Note: the PDK is modified. The flow below ran on IHP SG13G2 with a modified .lib file, in which the cells' delays, pin capacitances and power were randomly rescaled. The results are therefore not those of the original IHP SG13G2. The other PDK files (.lef, .gds, wire RC) are unchanged.

**src/rtl/pong_game_core.sv**
```systemverilog
// Frame-stepped Pong engine: paddle/ball kinematics, collisions, scoring and match FSM.
// Every output is a register; motion advances only on frame_tick.
module pong_game_core #(
    parameter int H_RES        = 640,
    parameter int V_RES        = 480,
    parameter int PADDLE_H     = 72,
    parameter int BALL_SIZE    = 8,
    parameter int PADDLE_STEP  = 3,
    parameter int BALL_STEP    = 2,
    parameter int SCORE_W      = 8,
    parameter int WIN_SCORE    = 7,
    parameter int TWO_PLAYER   = 1,
    parameter int SERVE_FRAMES = 60,
    parameter int POINT_FRAMES = 30
) (
    input  logic               clk,
    input  logic               reset,
    input  logic               frame_tick,
    input  logic               start,
    input  logic [1:0]         up,
    input  logic [1:0]         down,
    output logic [9:0]         paddle0_y,
    output logic [9:0]         paddle1_y,
    output logic [9:0]         ball_x,
    output logic [9:0]         ball_y,
    output logic [SCORE_W-1:0] score0,
    output logic [SCORE_W-1:0] score1,
    output logic [2:0]         state,
    output logic [1:0]         winner
);

    typedef enum logic [2:0] {
        S_IDLE  = 3'd0,
        S_SERVE = 3'd1,
        S_PLAY  = 3'd2,
        S_POINT = 3'd3,
        S_OVER  = 3'd4
    } state_t;

    // 11-bit signed so a step past the top or left edge shows up as negative.
    typedef logic signed [10:0] pos_t;

    localparam pos_t ZERO       = '0;
    localparam pos_t X_CENTRE   = pos_t'((H_RES - BALL_SIZE) / 2);
    localparam pos_t Y_CENTRE   = pos_t'((V_RES - BALL_SIZE) / 2);
    localparam pos_t X_MAX      = pos_t'(H_RES - BALL_SIZE);
    localparam pos_t Y_MAX      = pos_t'(V_RES - BALL_SIZE);
    localparam pos_t PAD_MAX    = pos_t'(V_RES - PADDLE_H);
    localparam pos_t PAD_CENTRE = pos_t'((V_RES - PADDLE_H) / 2);
    localparam pos_t LEFT_FACE  = pos_t'(16);
    localparam pos_t RIGHT_FACE = pos_t'(H_RES - 16 - BALL_SIZE);
    localparam pos_t PAD_SPAN   = pos_t'(PADDLE_H - 1);
    localparam pos_t BALL_SPAN  = pos_t'(BALL_SIZE - 1);
    localparam pos_t B_STEP     = pos_t'(BALL_STEP);
    localparam pos_t P_STEP     = pos_t'(PADDLE_STEP);

    localparam int CNT_MAX = (SERVE_FRAMES > POINT_FRAMES) ? SERVE_FRAMES : POINT_FRAMES;
    localparam int CNT_W   = $clog2(CNT_MAX + 1);

    state_t             state_q, state_d;
    logic [9:0]         ball_x_q, ball_x_d, ball_y_q, ball_y_d;
    logic [9:0]         pad0_q, pad0_d, pad1_q, pad1_d;
    logic               dx_neg_q, dx_neg_d, dy_neg_q, dy_neg_d;
    logic [SCORE_W-1:0] score0_q, score0_d, score1_q, score1_d;
    logic [1:0]         winner_q, winner_d;
    logic [CNT_W-1:0]   cnt_q, cnt_d;
    logic               start_q;
    pos_t               nx, ny;
    logic               hit_l, hit_r;

    function automatic logic [9:0] paddle_next(input logic [9:0] y, input logic u, input logic d);
        pos_t t;
        t = $signed({1'b0, y});
        if (u && !d)
            t = t - P_STEP;
        else if (d && !u)
            t = t + P_STEP;
        if (t < ZERO)
            t = ZERO;
        else if (t > PAD_MAX)
            t = PAD_MAX;
        return t[9:0];
    endfunction

    function automatic logic overlaps(input pos_t by, input logic [9:0] py);
        pos_t p;
        p = $signed({1'b0, py});
        return (by <= p + PAD_SPAN) && (by + BALL_SPAN >= p);
    endfunction

    function automatic logic [SCORE_W-1:0] sat_inc(input logic [SCORE_W-1:0] s);
        return (s == {SCORE_W{1'b1}}) ? s : s + 1'b1;
    endfunction

    always_comb begin
        // NOTE: every variable gets a default before any branch so no latch is inferred.
        state_d  = state_q;
        ball_x_d = ball_x_q;
        ball_y_d = ball_y_q;
        pad0_d   = pad0_q;
        pad1_d   = pad1_q;
        dx_neg_d = dx_neg_q;
        dy_neg_d = dy_neg_q;
        score0_d = score0_q;
        score1_d = score1_q;
        winner_d = winner_q;
        cnt_d    = cnt_q;
        nx       = $signed({1'b0, ball_x_q}) + (dx_neg_q ? -B_STEP : B_STEP);
        ny       = $signed({1'b0, ball_y_q}) + (dy_neg_q ? -B_STEP : B_STEP);
        hit_l    = 1'b0;
        hit_r    = 1'b0;

        if (frame_tick && (state_q == S_SERVE || state_q == S_PLAY)) begin
            pad0_d = paddle_next(pad0_q, up[0], down[0]);
            pad1_d = paddle_next(pad1_q, up[1], down[1]);
        end

        case (state_q)
            S_IDLE: begin
                ball_x_d = X_CENTRE[9:0];
                ball_y_d = Y_CENTRE[9:0];
                if (start) begin
                    state_d  = S_SERVE;
                    score0_d = '0;
                    score1_d = '0;
                    winner_d = 2'b00;
                    cnt_d    = '0;
                end
            end
            S_SERVE: begin
                ball_x_d = X_CENTRE[9:0];
                ball_y_d = Y_CENTRE[9:0];
                if (frame_tick) begin
                    if (cnt_q == CNT_W'(SERVE_FRAMES - 1)) begin
                        state_d = S_PLAY;
                        cnt_d   = '0;
                    end else begin
                        cnt_d = cnt_q + 1'b1;
                    end
                end
            end
            S_PLAY: begin
                if (frame_tick) begin
                    if (ny < ZERO) begin
                        ny       = ZERO;
                        dy_neg_d = 1'b0;
                    end else if (ny > Y_MAX) begin
                        ny       = Y_MAX;
                        dy_neg_d = 1'b1;
                    end
                    ball_y_d = ny[9:0];
                    // Collisions see the registered paddles, i.e. before this frame's move.
                    hit_l = dx_neg_q && (nx <= LEFT_FACE) && overlaps(ny, pad0_q);
                    hit_r = !dx_neg_q && (nx >= RIGHT_FACE) &&
                            ((TWO_PLAYER == 0) || overlaps(ny, pad1_q));
                    if (hit_l) begin
                        ball_x_d = LEFT_FACE[9:0];
                        dx_neg_d = 1'b0;
                        if (TWO_PLAYER == 0)
                            score0_d = sat_inc(score0_q);
                    end else if (hit_r) begin
                        ball_x_d = RIGHT_FACE[9:0];
                        dx_neg_d = 1'b1;
                    end else if (nx <= ZERO) begin
                        ball_x_d = '0;
                        cnt_d    = '0;
                        if (TWO_PLAYER != 0) begin
                            score1_d = sat_inc(score1_q);
                            dx_neg_d = 1'b1;
                            state_d  = S_POINT;
                        end else begin
                            winner_d = 2'b00;
                            state_d  = S_OVER;
                        end
                    end else if (nx >= X_MAX) begin
                        ball_x_d = X_MAX[9:0];
                        cnt_d    = '0;
                        score0_d = sat_inc(score0_q);
                        dx_neg_d = 1'b0;
                        state_d  = S_POINT;
                    end else begin
                        ball_x_d = nx[9:0];
                    end
                end
            end
            S_POINT: begin
                if (int'(score0_q) == WIN_SCORE) begin
                    winner_d = 2'b01;
                    state_d  = S_OVER;
                end else if (int'(score1_q) == WIN_SCORE) begin
                    winner_d = 2'b10;
                    state_d  = S_OVER;
                end else if (frame_tick) begin
                    if (cnt_q == CNT_W'(POINT_FRAMES - 1)) begin
                        state_d = S_SERVE;
                        cnt_d   = '0;
                    end else begin
                        cnt_d = cnt_q + 1'b1;
                    end
                end
            end
            S_OVER: begin
                if (start && !start_q)
                    state_d = S_IDLE;
            end
            default: state_d = S_IDLE;
        endcase
    end

    // NOTE: sequential state uses non-blocking assignments so all registers update together.
    always_ff @(posedge clk) begin
        if (reset) begin
            state_q  <= S_IDLE;
            ball_x_q <= X_CENTRE[9:0];
            ball_y_q <= Y_CENTRE[9:0];
            pad0_q   <= PAD_CENTRE[9:0];
            pad1_q   <= PAD_CENTRE[9:0];
            dx_neg_q <= 1'b0;
            dy_neg_q <= 1'b1;
            score0_q <= '0;
            score1_q <= '0;
            winner_q <= 2'b00;
            cnt_q    <= '0;
            start_q  <= 1'b0;
        end else begin
            state_q  <= state_d;
            ball_x_q <= ball_x_d;
            ball_y_q <= ball_y_d;
            pad0_q   <= pad0_d;
            pad1_q   <= pad1_d;
            dx_neg_q <= dx_neg_d;
            dy_neg_q <= dy_neg_d;
            score0_q <= score0_d;
            score1_q <= score1_d;
            winner_q <= winner_d;
            cnt_q    <= cnt_d;
            start_q  <= start;
        end
    end

    assign paddle0_y = pad0_q;
    assign paddle1_y = pad1_q;
    assign ball_x    = ball_x_q;
    assign ball_y    = ball_y_q;
    assign score0    = score0_q;
    assign score1    = score1_q;
    assign state     = state_q;
    assign winner    = winner_q;

endmodule

```
**config.mk**
```make
export PLATFORM = ihp-sg13g2
export DESIGN_NAME = pong_game_core
export DESIGN_NICKNAME = d
export VERILOG_FILES = /design/src/rtl/pong_game_core.sv
export SDC_FILE = /design/constraint.sdc
export NUM_CORES = 1
export LEC_CHECK = 0
export BUFFER_PORTS_ARGS = -buffer_cell sg13g2_buf_2
export CAP_MARGIN = 20
export CORE_ASPECT_RATIO = 0.9
export CORE_MARGIN = 25
export CORE_UTILIZATION = 67
export CTS_CLUSTER_SIZE = 4
export DETAILED_ROUTE_END_ITERATION = 7
export GPL_ROUTABILITY_DRIVEN = 0
export LIB_FILES = /design/modified/sg13g2_stdcell_typ_1p20V_25C.lib
export MAX_ROUTING_LAYER = Metal4
export PLACE_DENSITY = 0.89
export SYNTH_ARGS = -nofsm -noshare
export SYNTH_HDL_FRONTEND = slang
export SYNTH_SLANG_ARGS = --single-unit
```
**constraint.sdc**
```tcl
create_clock -name clk -period 9.2 [get_ports clk]
set_clock_uncertainty 0.05 [all_clocks]
set_input_delay 1.84 -clock clk [delete_from_list [all_inputs] [get_ports clk]]
set_output_delay 1.84 -clock clk [all_outputs]
set_load 0.02 [all_outputs]
```
**ihp-sg13g2_excerpts/config.mk**
```make
# From ihp-sg13g2/config.mk (excerpt)
# A value set with ?= is a default, which the design's own settings replace.
export DONT_USE_CELLS += \
sg13g2_lgcp_1 \
sg13g2_sighold \
sg13g2_slgcp_1 \
sg13g2_dfrbp_2
export IO_PLACER_V ?= Metal2
export IO_PLACER_H ?= Metal3
export MIN_ROUTING_LAYER    ?= Metal2
export MAX_ROUTING_LAYER    ?= Metal5
```
**ihp-sg13g2_excerpts/tech.lef**
```lef
# From ihp-sg13g2/lef/sg13g2_tech.lef (excerpt)
LAYER Metal2
  TYPE ROUTING ;
  DIRECTION VERTICAL ;
  PITCH 0.48 ;
  WIDTH 0.20 ;
END Metal2
LAYER Metal3
  TYPE ROUTING ;
  DIRECTION HORIZONTAL ;
  PITCH 0.42 ;
  WIDTH 0.20 ;
END Metal3
LAYER Metal4
  TYPE ROUTING ;
  DIRECTION VERTICAL ;
  PITCH 0.48 ;
  WIDTH 0.20 ;
END Metal4
LAYER Metal5
  TYPE ROUTING ;
  DIRECTION HORIZONTAL ;
  PITCH 0.42 ;
  WIDTH 0.20 ;
END Metal5
# From ihp-sg13g2/lef/sg13g2_stdcell.lef (excerpt)
SITE CoreSite
  CLASS CORE ;
  SIZE 0.48 BY 3.78 ;
END CoreSite
```
**ihp-sg13g2_excerpts/setRC.tcl**
```tcl
# From ihp-sg13g2/setRC.tcl (excerpt)
# kohm/um and pF/um, for estimates until the routed wires are extracted.
set_layer_rc -layer Metal2 -resistance 2.53519E-03 -capacitance 1.69121E-04
set_layer_rc -layer Metal3 -resistance 1.54329E-03 -capacitance 1.82832E-04
set_layer_rc -layer Metal4 -resistance 6.31424E-04 -capacitance 1.66454E-04
set_layer_rc -layer Metal5 -resistance 6.84051E-04 -capacitance 8.57431E-05
set_wire_rc -signal -resistance 2.07259E-03 -capacitance 1.73072E-04
set_wire_rc -clock -resistance 2.48603E-03 -capacitance 1.44812E-04
```
**ihp-sg13g2_excerpts/modified/cells.lib**
```liberty
/* Modified .lib (not the original IHP SG13G2 values) */
/* An excerpt, not the whole library; the values are the modified ones that the flow read. Cells:
   for some kinds of gate, the type with the most instances after synthesis of run 1. It also covers
   part of the worst setup path after synthesis of run 1. Some of that path's arcs have their delay
   table, with only the index points near the path's slews and loads. Further tables are examples,
   with their first few index points only. Other cells, attributes and tables are omitted. */
/* /design/modified/sg13g2_stdcell_typ_1p20V_25C.lib (modified) */
library (sg13g2_stdcell_typ_1p20V_25C) {
  delay_model : table_lookup;
  capacitive_load_unit (1,pf);
  leakage_power_unit : "1pW";
  time_unit : "1ns";
  voltage_unit : "1V";
  nom_voltage : 1.2;
  power_lut_template (POWER_7x7ds1) {
    variable_1 : input_transition_time;
    variable_2 : total_output_net_capacitance;
  }
  lu_table_template (TIMING_DELAY_7x7ds1) {
    variable_1 : input_net_transition;
    variable_2 : total_output_net_capacitance;
  }
  power_lut_template (passive_POWER_7x1ds1) {
    variable_1 : input_transition_time;
  }
  cell (sg13g2_a21oi_1) {
    area : 9.072;
    cell_leakage_power : 114.477;
    pin (Y) {
      direction : "output";
      function : "!((A1*A2)+B1)";
      max_capacitance : 0.3;
      timing () {
        related_pin : "A1";
        timing_sense : negative_unate;
        timing_type : combinational;
        cell_rise (TIMING_DELAY_7x7ds1) {
          index_1 ("0.0186, 0.0966");
          index_2 ("0.001, 0.0234");
          values ( \
            "0.0619215, 0.235888", \
            "0.0958951, 0.278734" \
          );
        }
      }
    }
    pin (A1) {
      direction : "input";
      capacitance : 0.00385782;
    }
    pin (A2) {
      direction : "input";
      capacitance : 0.00390335;
    }
    pin (B1) {
      direction : "input";
      capacitance : 0.00368421;
    }
  }
  cell (sg13g2_and2_1) {
    area : 9.072;
    cell_leakage_power : 96.327;
    pin (X) {
      direction : "output";
      function : "(A*B)";
      max_capacitance : 0.3;
      timing () {
        related_pin : "A";
        timing_sense : positive_unate;
        timing_type : combinational;
        cell_fall (TIMING_DELAY_7x7ds1) {
          index_1 ("0.0186, 0.0966, 0.174");
          index_2 ("0.001, 0.0234");
          values ( \
            "0.0902088, 0.179677", \
            "0.1439, 0.235598", \
            "0.177365, 0.271627" \
          );
        }
      }
    }
    pin (A) {
      direction : "input";
      capacitance : 0.00239001;
    }
    pin (B) {
      direction : "input";
      capacitance : 0.00238395;
    }
  }
  cell (sg13g2_buf_1) {
    area : 7.2576;
    cell_leakage_power : 60.6744;
    pin (X) {
      direction : "output";
      function : "A";
      max_capacitance : 0.3;
      timing () {
        related_pin : "A";
        timing_sense : positive_unate;
        timing_type : combinational;
        cell_fall (TIMING_DELAY_7x7ds1) {
          index_1 ("0.0186, 0.0966, 0.174");
          index_2 ("0.001, 0.0234");
          values ( \
            "0.0663999, 0.135943", \
            "0.107706, 0.179091", \
            "0.13283, 0.205965" \
          );
        }
      }
    }
    pin (A) {
      direction : "input";
      capacitance : 0.00235393;
    }
  }
  cell (sg13g2_dfrbpq_1) {
    area : 48.9888;
    cell_leakage_power : 245.048;
    pin (Q) {
      direction : "output";
      function : "IQ";
      max_capacitance : 0.3;
      timing () {
        related_pin : "CLK";
        timing_sense : non_unate;
        timing_type : rising_edge;
        cell_rise (TIMING_DELAY_7x7ds1) {
          index_1 ("0.0186, 0.0966, 0.174");
          index_2 ("0.001, 0.0234");
          values ( \
            "0.171943, 0.243712", \
            "0.213271, 0.285672", \
            "0.241507, 0.313775" \
          );
        }
      }
    }
    pin (CLK) {
      direction : "input";
      capacitance : 0.00246502;
      internal_power () {
        rise_power (passive_POWER_7x1ds1) {
          index_1 ("0.0186, 0.0966, 0.174");
          values ( \
            "0.00983165, 0.00948784, 0.00951134" \
          );
        }
      }
    }
    pin (D) {
      direction : "input";
      capacitance : 0.00126346;
    }
    pin (RESET_B) {
      direction : "input";
      capacitance : 0.00452713;
    }
    ff (IQ,IQN) {
      clear : "RESET_B'";
      clocked_on : "CLK";
      next_state : "D";
    }
  }
  cell (sg13g2_inv_1) {
    area : 5.4432;
    cell_leakage_power : 30.2415;
    pin (Y) {
      direction : "output";
      function : "!(A)";
      max_capacitance : 0.3;
      timing () {
        related_pin : "A";
        timing_sense : negative_unate;
        timing_type : combinational;
        cell_fall (TIMING_DELAY_7x7ds1) {
          index_1 ("0.0966, 0.174");
          index_2 ("0.001, 0.0234");
          values ( \
            "0.0484147, 0.143777", \
            "0.0614963, 0.185312" \
          );
        }
      }
    }
    pin (A) {
      direction : "input";
      capacitance : 0.00295347;
    }
  }
  cell (sg13g2_mux2_1) {
    area : 18.144;
    cell_leakage_power : 201.998;
    pin (X) {
      direction : "output";
      function : "(!S*A0)+(S*A1)";
      max_capacitance : 0.3;
      timing () {
        related_pin : "A0";
        timing_sense : positive_unate;
        timing_type : combinational;
        cell_rise (TIMING_DELAY_7x7ds1) {
          index_1 ("0.0186, 0.0966");
          index_2 ("0.001, 0.0234");
          values ( \
            "0.126753, 0.240055", \
            "0.18373, 0.297566" \
          );
        }
      }
    }
    pin (A0) {
      direction : "input";
      capacitance : 0.00233566;
    }
    pin (A1) {
      direction : "input";
      capacitance : 0.00242307;
    }
    pin (S) {
      direction : "input";
      capacitance : 0.00424226;
    }
  }
  cell (sg13g2_nand2_1) {
    area : 7.2576;
    cell_leakage_power : 85.3079;
    pin (Y) {
      direction : "output";
      function : "!(A*B)";
      max_capacitance : 0.3;
      internal_power () {
        related_pin : "B";
        rise_power (POWER_7x7ds1) {
          index_1 ("0.0186, 0.0966");
          index_2 ("0.001, 0.0234");
          values ( \
            "0.00126598, 0.00136173", \
            "0.00116697, 0.00127338" \
          );
        }
      }
    }
    pin (A) {
      direction : "input";
      capacitance : 0.00294365;
    }
    pin (B) {
      direction : "input";
      capacitance : 0.00303768;
    }
  }
  cell (sg13g2_nand3b_1) {
    area : 12.7008;
    pin (Y) {
      direction : "output";
      function : "!(!A_N*B*C)";
      max_capacitance : 0.3;
      timing () {
        related_pin : "A_N";
        timing_sense : positive_unate;
        timing_type : combinational;
        cell_fall (TIMING_DELAY_7x7ds1) {
          index_1 ("0.0186, 0.0966, 0.174");
          index_2 ("0.001, 0.0234, 0.039");
          values ( \
            "0.0700563, 0.196932, 0.282788", \
            "0.0990923, 0.225986, 0.312087", \
            "0.116961, 0.243923, 0.330197" \
          );
        }
      }
    }
    pin (A_N) {
      direction : "input";
      capacitance : 0.00226701;
    }
    pin (B) {
      direction : "input";
      capacitance : 0.00303255;
    }
    pin (C) {
      direction : "input";
      capacitance : 0.00304964;
    }
  }
  cell (sg13g2_nor2_1) {
    area : 7.2576;
    cell_leakage_power : 56.388;
    pin (Y) {
      direction : "output";
      function : "!(A+B)";
      max_capacitance : 0.3;
    }
    pin (A) {
      direction : "input";
      capacitance : 0.00331434;
    }
    pin (B) {
      direction : "input";
      capacitance : 0.00318178;
    }
  }
  cell (sg13g2_nor4_1) {
    area : 10.8864;
    pin (Y) {
      direction : "output";
      function : "!(A+B+C+D)";
      max_capacitance : 0.3;
      timing () {
        related_pin : "D";
        timing_sense : negative_unate;
        timing_type : combinational;
        cell_rise (TIMING_DELAY_7x7ds1) {
          index_1 ("0.0186, 0.0966");
          index_2 ("0.001, 0.0234, 0.039");
          values ( \
            "0.0812619, 0.38838, 0.597465", \
            "0.109144, 0.417422, 0.627485" \
          );
        }
      }
    }
    pin (A) {
      direction : "input";
      capacitance : 0.00325556;
    }
    pin (B) {
      direction : "input";
      capacitance : 0.00327327;
    }
    pin (C) {
      direction : "input";
      capacitance : 0.00323984;
    }
    pin (D) {
      direction : "input";
      capacitance : 0.00308752;
    }
  }
  cell (sg13g2_o21ai_1) {
    area : 9.072;
    cell_leakage_power : 64.5864;
    pin (Y) {
      direction : "output";
      function : "!((A1+A2)*B1)";
      max_capacitance : 0.3;
      timing () {
        related_pin : "A1";
        timing_sense : negative_unate;
        timing_type : combinational;
        cell_rise (TIMING_DELAY_7x7ds1) {
          index_1 ("0.0186, 0.0966, 0.174");
          index_2 ("0.001, 0.0234, 0.039");
          values ( \
            "0.0715204, 0.239281, 0.354153", \
            "0.102023, 0.273954, 0.389129", \
            "0.121856, 0.303629, 0.419225" \
          );
        }
      }
      internal_power () {
        related_pin : "B1";
        rise_power (POWER_7x7ds1) {
          index_1 ("0.0186, 0.0966, 0.174");
          index_2 ("0.001, 0.0234, 0.039");
          values ( \
            "0.00165709, 0.00215961, 0.00215215", \
            "0.00150703, 0.00192866, 0.00196679", \
            "0.00165211, 0.00178712, 0.00192054" \
          );
        }
      }
    }
    pin (A1) {
      direction : "input";
      capacitance : 0.00313554;
    }
    pin (A2) {
      direction : "input";
      capacitance : 0.00310676;
    }
    pin (B1) {
      direction : "input";
      capacitance : 0.00298496;
    }
  }
  cell (sg13g2_or2_1) {
    area : 9.072;
    cell_leakage_power : 90.767;
    pin (X) {
      direction : "output";
      function : "(A+B)";
      max_capacitance : 0.3;
    }
    pin (A) {
      direction : "input";
      capacitance : 0.00293781;
    }
    pin (B) {
      direction : "input";
      capacitance : 0.00273357;
    }
  }
  cell (sg13g2_or3_1) {
    area : 12.7008;
    pin (X) {
      direction : "output";
      function : "(A+B+C)";
      max_capacitance : 0.3;
      timing () {
        related_pin : "B";
        timing_sense : positive_unate;
        timing_type : combinational;
        cell_fall (TIMING_DELAY_7x7ds1) {
          index_1 ("0.0186, 0.0966");
          index_2 ("0.001, 0.0234, 0.039");
          values ( \
            "0.198566, 0.314796, 0.373446", \
            "0.242222, 0.358867, 0.41815" \
          );
        }
      }
    }
    pin (A) {
      direction : "input";
      capacitance : 0.00308713;
    }
    pin (B) {
      direction : "input";
      capacitance : 0.00300788;
    }
    pin (C) {
      direction : "input";
      capacitance : 0.00285967;
    }
  }
  cell (sg13g2_tiehi) {
    area : 7.2576;
    cell_leakage_power : 30.775;
    pin (L_HI) {
      direction : "output";
      function : "1";
    }
  }
  cell (sg13g2_xnor2_1) {
    area : 14.5152;
    cell_leakage_power : 128.546;
    pin (Y) {
      direction : "output";
      function : "!(A^B)";
      max_capacitance : 0.3;
      timing () {
        related_pin : "A";
        timing_sense : non_unate;
        timing_type : combinational;
        cell_rise (TIMING_DELAY_7x7ds1) {
          index_1 ("0.0186, 0.0966, 0.174");
          index_2 ("0.001, 0.0234, 0.039");
          values ( \
            "0.0658193, 0.225562, 0.33438", \
            "0.0991447, 0.264485, 0.373744", \
            "0.119847, 0.298104, 0.408306" \
          );
        }
      }
    }
    pin (A) {
      direction : "input";
      capacitance : 0.0053407;
    }
    pin (B) {
      direction : "input";
      capacitance : 0.00483389;
    }
  }
}
```
# results with the modified .lib
### Cells and area after synthesis of run 1, for the excerpt's cell types

Instances and area:

| library cell | number | total area (µm²) |
|---|---|---|
| nand2_1 | 104 | 754.8 |
| nor2_1 | 100 | 725.8 |
| o21ai_1 | 94 | 852.8 |
| buf_1 | 72 | 522.5 |
| a21oi_1 | 68 | 616.9 |
| dfrbpq_1 | 66 | 3233.3 |
| inv_1 | 48 | 261.3 |
| and2_1 | 32 | 290.3 |
| xnor2_1 | 18 | 261.3 |
| or2_1 | 17 | 154.2 |
| mux2_1 | 15 | 272.2 |
| nor4_1 | 15 | 163.3 |
| or3_1 | 14 | 177.8 |
| nand3b_1 | 13 | 165.1 |
| tiehi | 1 | 7.3 |
| other types (24) | 322 | 3593.2 |
| all cells | 999 | 12051.9 |

### Slew, load and delay along the worst setup path after synthesis of run 1

OpenSTA, ideal clock, no wires.

| launch | value |
|---|---|
| path type | input port to flip-flop |
| input arrival | 1.8400 ns |

Arcs:

| library cell | pins | transitions | input transition (ns) | load (pF) | arc delay (ns) | arrival at the output (ns) |
|---|---|---|---|---|---|---|
| nor2b_1 | B_N->Y | rise->rise | 0.0000 | 0.0208 | 0.2053 | 2.0453 |
| nand4_1 | D->Y | rise->fall | 0.2131 | 0.0074 | 0.1728 | 2.2181 |
| nand3b_1 | A_N->Y | fall->fall | 0.1213 | 0.0023 | 0.1123 | 2.3304 |
| buf_1 | A->X | fall->fall | 0.0506 | 0.0168 | 0.1328 | 2.4632 |
| nor4_1 | D->Y | fall->rise | 0.0767 | 0.0030 | 0.1296 | 2.5928 |
| inv_1 | A->Y | rise->fall | 0.1393 | 0.0102 | 0.1011 | 2.6939 |
| and2_1 | A->X | fall->fall | 0.0723 | 0.0023 | 0.1326 | 2.8265 |
| buf_1 | A->X | fall->fall | 0.0343 | 0.0173 | 0.1255 | 2.9520 |
| a21oi_1 | A1->Y | fall->rise | 0.0783 | 0.0033 | 0.1062 | 3.0582 |
| nor2_1 | B->Y | rise->fall | 0.0979 | 0.0030 | 0.0572 | 3.1153 |
| or3_1 | B->X | fall->fall | 0.0472 | 0.0013 | 0.2160 | 3.3313 |

| end of the path | value |
|---|---|
| arrival | 3.3313 ns |
| required time | 9.0102 ns |
| path slack | 5.6789 ns |

# results with the modified .lib
==> results.tsv, run 1 <==
stage	metric	value	unit
clocking	# H-tree levels	4	
final_layout	multi-input combinational cell area	7730	um^2
floorplanning	Starting Density	68.7	%
global_routing	GR Metal2 Demand/Resource	29.3	%
timing	Tmin final	4.31	ns
timing	setup tns final	0	ns
route	Routed Metal2 length	13800	um
place	area post-placement	12800	um^2
timing	Tcrit/Tclk final	46.9	%
clocking	root buffer cell	buf_8	
setup_path	Crit path arrival time	4.51	ns
logic_synthesis	Top FF cell, synth	dfrbpq_1	
logic_synthesis	synth top area cells	dfrbpq_1 (27%), o21ai_1 (7.1%), nand2_1 (6.3%), nor2_1 (6.0%), a21oi_1 (5.1%)	
route	post-DR vias/cell	6.73	
timing	Rel. slew slack	69.8	%
clocking	Num Clock Sinks	66	
clocking	CTS resizes	0	
floorplanning	Core ar.	17500	um^2
logic_synthesis	cells after synthesis	999	
route	First-pass DRT Iterations	5	
timing	Slew @ Worst Pin	0.758	ns
final_layout	area taken by flip-flops and latches	3230	um^2
route	Total Wirelength	28400	um
floorplanning	Tapcells	0	
final_layout	Fillers	810	
clocking	Setup Fix Bufs, Post-CTS	0	
global_routing	Remaining Overflow, GRT	0	
timing	RSZ-0062 raised after global routing	no	
clocking	CTS clk-pin slew, worst paths	0.04	ns
floorplanning	die area	33900	um^2
timing	final setup fails	0	
final_layout	fin area	13700	um^2
timing	max-fanout violation count	1	
min_path	Worst Hold Class	reg -> reg	
pwr	Pleak	194	nW
route	Metal4 WL	2260	um
global_routing	GR peak layer	Metal2	
route	vias post-DR	7672	
place	# port buffers	64	
pwr	PwrDens	69.4	nW/um^2
setup_path	Crit Path Max Fanout	8	
final_layout	ant diodes	0	
outcome	status	finished with violations	
floorplanning	IO Pins	69	
setup_path	Worst setup SP type	flip-flop	
timing	Hold Worst Slack	0.304	ns
final_layout	nets	1136	
setup_path	crit path capture type	flip-flop	
final_layout	area grow syn2layout	13.6	%
global_routing	vias in the first global route	7379	
clocking	Num CTS Buffers	17	
pwr	maximum vdd drop	1.14	mV
clocking	Clk Latency, worst-skew pair	0.39	ns
run	max cap viols	0	
floorplanning	row cnt	33	
floorplanning	Die Width	191	um
logic_synthesis	top-count cell post-synth	nand2_1	
setup_path	required time of the worst setup path	9.40	ns
logic_synthesis	library cells used by synthesis	39	
global_routing	initial antenna violation count	0	
global_routing	Tot GR Track Use	15.7	%
global_routing	routing usage on Metal3	17.3	%
logic_synthesis	area leader, netlist	dfrbpq_1	
clocking	clk buf depth	2	
route	routed wl Metal3	12300	um
setup_path	CP Class	reg -> reg	
route	Final ANT Viol Nets	0	
logic_synthesis	post-synthesis sequential area ratio	26.8	%
route	drt wl/cell	24.9	um
logic_synthesis	Ys Warns	1	
logic_synthesis	flops & latches, synth	66	
route	initial DRC count	682	
place	dpl hpwl	21600	um
logic_synthesis	post-synth top area share	26.8	%
outcome	failing checks	max-fanout violations	
logic_synthesis	synth cell count leaders	nand2_1 (104), nor2_1 (100), o21ai_1 (94)	
logic_synthesis	Mapped Avg Cell Area	12.1	um^2
global_routing	first-pass GRT wire length	46100	um
global_routing	largest net degree at the start of global routing	17	
timing	hold violation count in the final report	0	
clocking	CTS tree	done	
logic_synthesis	Cell Area, Synth	12100	um^2
clocking	# hold bufs at CTS	0	
timing	max-slew violation count	0	
global_routing	routing usage on Metal4	0.199	%
final_layout	fraction of layout cells with a size suffix above 1	9.82	%
floorplanning	Die H	177	um
route	detailed-route DRC error count	0	
timing	f_max	232	MHz
## worst paths after layout
path,start,to,slack [ns],cells past startpoint
hold reg to reg,winner[1]$_SDFFE_PP0P_,winner[1]$_SDFFE_PP0P_,0.30,2
hold / removal,winner[1]$_SDFFE_PP0P_,winner[1]$_SDFFE_PP0P_,0.30,2
setup / recovery,ball_y[1]$_SDFFE_PP0P_,score1[6]$_SDFFE_PP0P_,4.89,14
setup reg to reg,ball_y[1]$_SDFFE_PP0P_,score1[6]$_SDFFE_PP0P_,4.89,14
## cell type report
cell class,instances,share of cell area (%)
multi-input combinational,791,56.4
inverter,48,1.91
timing repair buffer,134,7.95
clock buffer,31,6.40
tie,70,3.71
sequential,66,23.6
## cell usage in the layout (no fill, tap or decap), drive strengths merged
cell and instances:
mux2 15, a22oi 31, o21ai 94, a21o 18, and2 32, nand3 58, nand3b 13, nor2 104
nand2b 25, nor2b 29, nand2 106, or2 17, buf 165, dfrbpq 66, xnor2 18, inv 48
nor4 16, or4 7, mux4 1, or3 14, and3 14, and4 5, nor3 39, xor2 7
tiehi 66, tielo 4, a221oi 27, a21oi 74, nand4 27
## flip-flops by register name (all words and copies together), names as in the netlist
name and flops:
dx_neg_q 1, paddle1_y 9, score0 8, winner 2, start_q 1, score1 8, cnt_q 6, ball_x 9
ball_y 9, paddle0_y 9, dy_neg_q 1, state 3
## worst max-delay path: stages (launching register included)
cell      delay, ns
dfrbpq_1       0.29
and2_1         0.27
nand4_1        0.22
and4_1         0.31
buf_1          0.23
a221oi_1       0.60
xnor2_1        0.28
a21oi_1        0.15
and4_1         0.29
o21ai_1        0.08
and3_1         0.23
a221oi_1       0.48
buf_1          0.30
mux2_1         0.32
o21ai_1        0.05
## layer usage
metal / up-vias / part of all wire (%)
Metal3: 462 / 43
Metal2: 3470 / 49
Metal1: 3740 / -
Metal5: - / 0
Metal4: 0 / 8.0
## logic make-up after synthesis
| group | share of synthesized area, % |
|---|---|
| flip-flops | 26.8 |
| other | 0.120 |
| AO/OA/AOI/OAI | 20.9 |
| AND/OR/NAND/NOR | 37.7 |
| XOR/XNOR | 3.01 |
| buffers and inverters | 8.93 |
| multiplexers | 2.57 |
## report_power, final
part	internal (mW)	switching (mW)
registers	0.347	0.0119
clock network	0.309	0.115
logic	0.0454	0.121
total	0.702	0.248
## metrics by stage
step                      setup slack (ns)  utilization, %  total power, mW  std cells
after global placement                5.20            73.1            0.518       1109
final                                 4.89            78.1            0.950       1140
after global routing                  4.47            78.1            0.987       1140
after detailed placement              5.02            73.1            0.522       1109
after floorplan                       5.68               -            0.479       1067
after CTS                             4.94            78.1            0.950       1140
Note: power is estimated with default switching activity, not from simulation.
==> run 2: changes to the inputs <==
--- a/config.mk
+++ b/config.mk
@@ -9,13 +9,13 @@
 export CAP_MARGIN = 20
 export CORE_ASPECT_RATIO = 0.9
 export CORE_MARGIN = 25
-export CORE_UTILIZATION = 67
+export CORE_UTILIZATION = 62
 export CTS_CLUSTER_SIZE = 4
 export DETAILED_ROUTE_END_ITERATION = 7
 export GPL_ROUTABILITY_DRIVEN = 0
 export LIB_FILES = /design/modified/sg13g2_stdcell_typ_1p20V_25C.lib
 export MAX_ROUTING_LAYER = Metal4
-export PLACE_DENSITY = 0.89
+export PLACE_DENSITY = 0.83
 export SYNTH_ARGS = -nofsm -noshare
 export SYNTH_HDL_FRONTEND = slang
 export SYNTH_SLANG_ARGS = --single-unit
==> constraint.sdc (replaced) <==
create_clock -name clk -period 4.2 [get_ports clk]
set_clock_uncertainty 0.05 [all_clocks]
set_input_delay 0.84 -clock clk [delete_from_list [all_inputs] [get_ports clk]]
set_output_delay 0.84 -clock clk [all_outputs]
set_load 0.02 [all_outputs]
# results with the modified .lib
==> results.tsv, run 2 (synthesis results as in run 1) <==
stage	metric	value	unit	change
setup_path	FF-to-FF setup slack	0.30	ns	-4.59 ns
clocking	Clk Latency, worst-skew pair	0.40	ns	about the same
floorplanning	Die Width	197	um	+2.9%
final_layout	area grow syn2layout	14.1	%	
route	Total Wirelength	28200	um	-0.66%
final_layout	ant diodes	0		unchanged
setup_path	crit-path max cell delay	0.46	ns	-0.14 ns
setup_path	crit path capture type	flip-flop		
route	Final ANT Viol Nets	0		unchanged
timing	max-slew violation count	0		unchanged
min_path	WHS Path Cells	2		unchanged
pwr	PwrDens	151	nW/um^2	+120%
global_routing	initial antenna violation count	0		unchanged
setup_path	Worst setup SP type	flip-flop		
pwr	maximum vdd drop	4.22	mV	+270%
floorplanning	Starting Density	64.1	%	-4.6 points
global_routing	vias in the first global route	7273		-1.4%
run	max cap viols	0		unchanged
global_routing	Remaining Overflow, GRT	0		unchanged
setup_path	FF-to-FF path depth	15		+1
floorplanning	die area	35900	um^2	+5.8%
timing	Rel. slew slack	76.5	%	+6.7 points
setup_path	CP Cell Sequence	buf_1, nor2_2, and4_2, or2_1, buf_1, nor2_1, a221oi_1, a21o_1, a221oi_1, nor3_1, and3_1, a221oi_1, buf_1, mux2_1, o21ai_1		
route	drt wl/cell	24.6	um	-1.3%
timing	hold violation count in the final report	0		unchanged
clocking	# H-tree levels	4		unchanged
timing	setup tns final	0	ns	unchanged
final_layout	most common cell after layout, fill and taps aside	nand2_1		
setup_path	CP max-delay cell	and4_2		
route	Routed Metal2 length	13800	um	-0.26%
place	dpl hpwl	21700	um	+0.47%
route	Highest Signal Layer	Metal4		
setup_path	required time of the worst setup path	4.41	ns	-4.99 ns
setup_path	CP Class	reg -> reg		
timing	Slew @ Worst Pin	0.589	ns	-0.169 ns
timing	max-fanout violation count	1		unchanged
timing	RSZ-0062 raised after global routing	no		
place	# port buffers	64		unchanged
setup_path	Crit path arrival time	4.11	ns	-0.40 ns
global_routing	first-pass GRT wire length	45300	um	-1.7%
pwr	Sw Share	25.7	%	-0.42 points
clocking	# hold bufs at CTS	0		unchanged
pwr	Clock Power Share	44.7	%	about the same
clocking	clk buf depth	2		unchanged
timing	final setup fails	0		unchanged
route	post-DR vias/cell	6.57		-2.4%
pwr	Combinational Power Share	17.5	%	about the same
outcome	status	finished with violations		
global_routing	Tot GR Track Use	14.5	%	-1.3 points
clocking	CTS clk-pin slew, worst paths	0.04	ns	about the same
floorplanning	row cnt	34		+3.0%
final_layout	most frequent cells in the layout	nand2_1 (104), nor2_1 (100), o21ai_1 (94), buf_2 (78), buf_1 (77)		
clocking	Num CTS Buffers	17		unchanged
route	routed wl Metal3	12500	um	+1.9%
setup_path	reg2reg start	ball_y[2]$_SDFFE_PP1P_		
floorplanning	IO Pins	69		unchanged
clocking	root buffer cell	buf_8		
timing	Tcrit/Tclk final	92.9	%	+46 points
setup_path	Worst R2R End	score1[5]$_SDFFE_PP0P_		
pwr	Flop pwr share	37.8	%	about the same
pwr	internal cell power	1.54	mW	+120%
min_path	Hold EP	winner[0]$_SDFFE_PP0P_		
setup_path	Crit Path Max Fanout	8		unchanged
route	vias post-DR	7531		-1.8%
route	First-pass DRT Iterations	5		unchanged
floorplanning	Die H	182	um	+2.8%
pwr	total power	2.07	mW	+120%
pwr	Net Switching	0.532	mW	+110%
floorplanning	Core ar.	18800	um^2	+7.3%
global_routing	largest net degree at the start of global routing	17		unchanged
final_layout	Final Util	73.1	%	-5.0 points
setup_path	CP bufs+invs	3		+1
route	detailed-route DRC error count	0		unchanged
clocking	Num Clock Sinks	66		unchanged
final_layout	nets	1143		+0.62%
pwr	Pleak	231	nW	+19%
floorplanning	Tapcells	0		unchanged
setup_path	Crit path max-delay family	simple AND/OR/NAND/NOR gates		
min_path	beginning of the worst hold path	winner[0]$_SDFFE_PP0P_		
timing	Tmin final	3.90	ns	-0.409 ns
outcome	failing checks	max-fanout violations		
min_path	Worst Hold Class	reg -> reg		
timing	f_max	256	MHz	+10%
final_layout	fraction of layout cells with a size suffix above 1	9.85	%	+0.027 points
final_layout	Fillers	950		+17%
route	initial DRC count	559		-18%
route	Metal4 WL	1870	um	-17%
clocking	CTS tree	done		
-- run 2: layout make-up --
cell class,count,area [um^2],share of cell area [%]
tie cells,70,508,3.69
repair buffers,141,1140,8.29
flip-flops and latches,66,3230,23.5
inverters,48,261,1.90
clock buffers,31,876,6.37
multi-input cells,791,7730,56.2
-- run 2: what timing repair did --
action	CTS	global route
endpoints found under the setup margin	0	2
resized for setup	0	1
setup buffers	0	2
-- run 2: worst max-delay path by stage --
stage,slack (ns),endpoint,depth (start not counted),startpoint
global route,0.06,dx_neg_q$_SDFFE_PP0P_,15,ball_y[2]$_SDFFE_PP1P_
CTS,0.26,score1[5]$_SDFFE_PP0P_,15,ball_y[2]$_SDFFE_PP1P_
finish,0.30,score1[5]$_SDFFE_PP0P_,15,ball_y[2]$_SDFFE_PP1P_
floorplan,0.73,score1[6]$_SDFFE_PP0P_,17,ball_y[2]$_SDFFE_PP1P_
global placement,0.45,score1[5]$_SDFFE_PP0P_,13,ball_y[3]$_SDFFE_PP1P_
detailed placement,0.30,score1[5]$_SDFFE_PP0P_,15,ball_y[2]$_SDFFE_PP1P_
-- run 2: stage by stage --
stage	worst slack (ns)	hold slack (ns)	std cells	cell area, um^2
final	0.297	0.301	1147	13700
after global routing	0.0554	0.334	1147	13700
after CTS	0.263	0.303	1145	13700
after detailed placement	0.299	0.290	1114	12900
after global placement	0.447	0.277	1114	12900
after floorplan	0.735	0.287	1067	12500
-- run 2: power groups by stage --
stage                     clock network (mW)  registers (mW)  logic [mW]
after floorplan                            0           0.786       0.264
after global placement                     0           0.790       0.349
after detailed placement                   0           0.792       0.352
after CTS                              0.932           0.783       0.357
after global routing                   0.965           0.786       0.407
final                                  0.925           0.783       0.363
-- run 2: tightest hold or removal path: stages (launching register included) --
cell and delay [ns]:
dfrbpq_1 0.19, nand3_1 0.04, a21oi_1 0.07
-- run 2: layer usage --
layer	vias up	track usage, %
Metal5	-	-
Metal1	3755	-
Metal3	361	16.5
Metal2	3415	25.8
Metal4	0	0.527
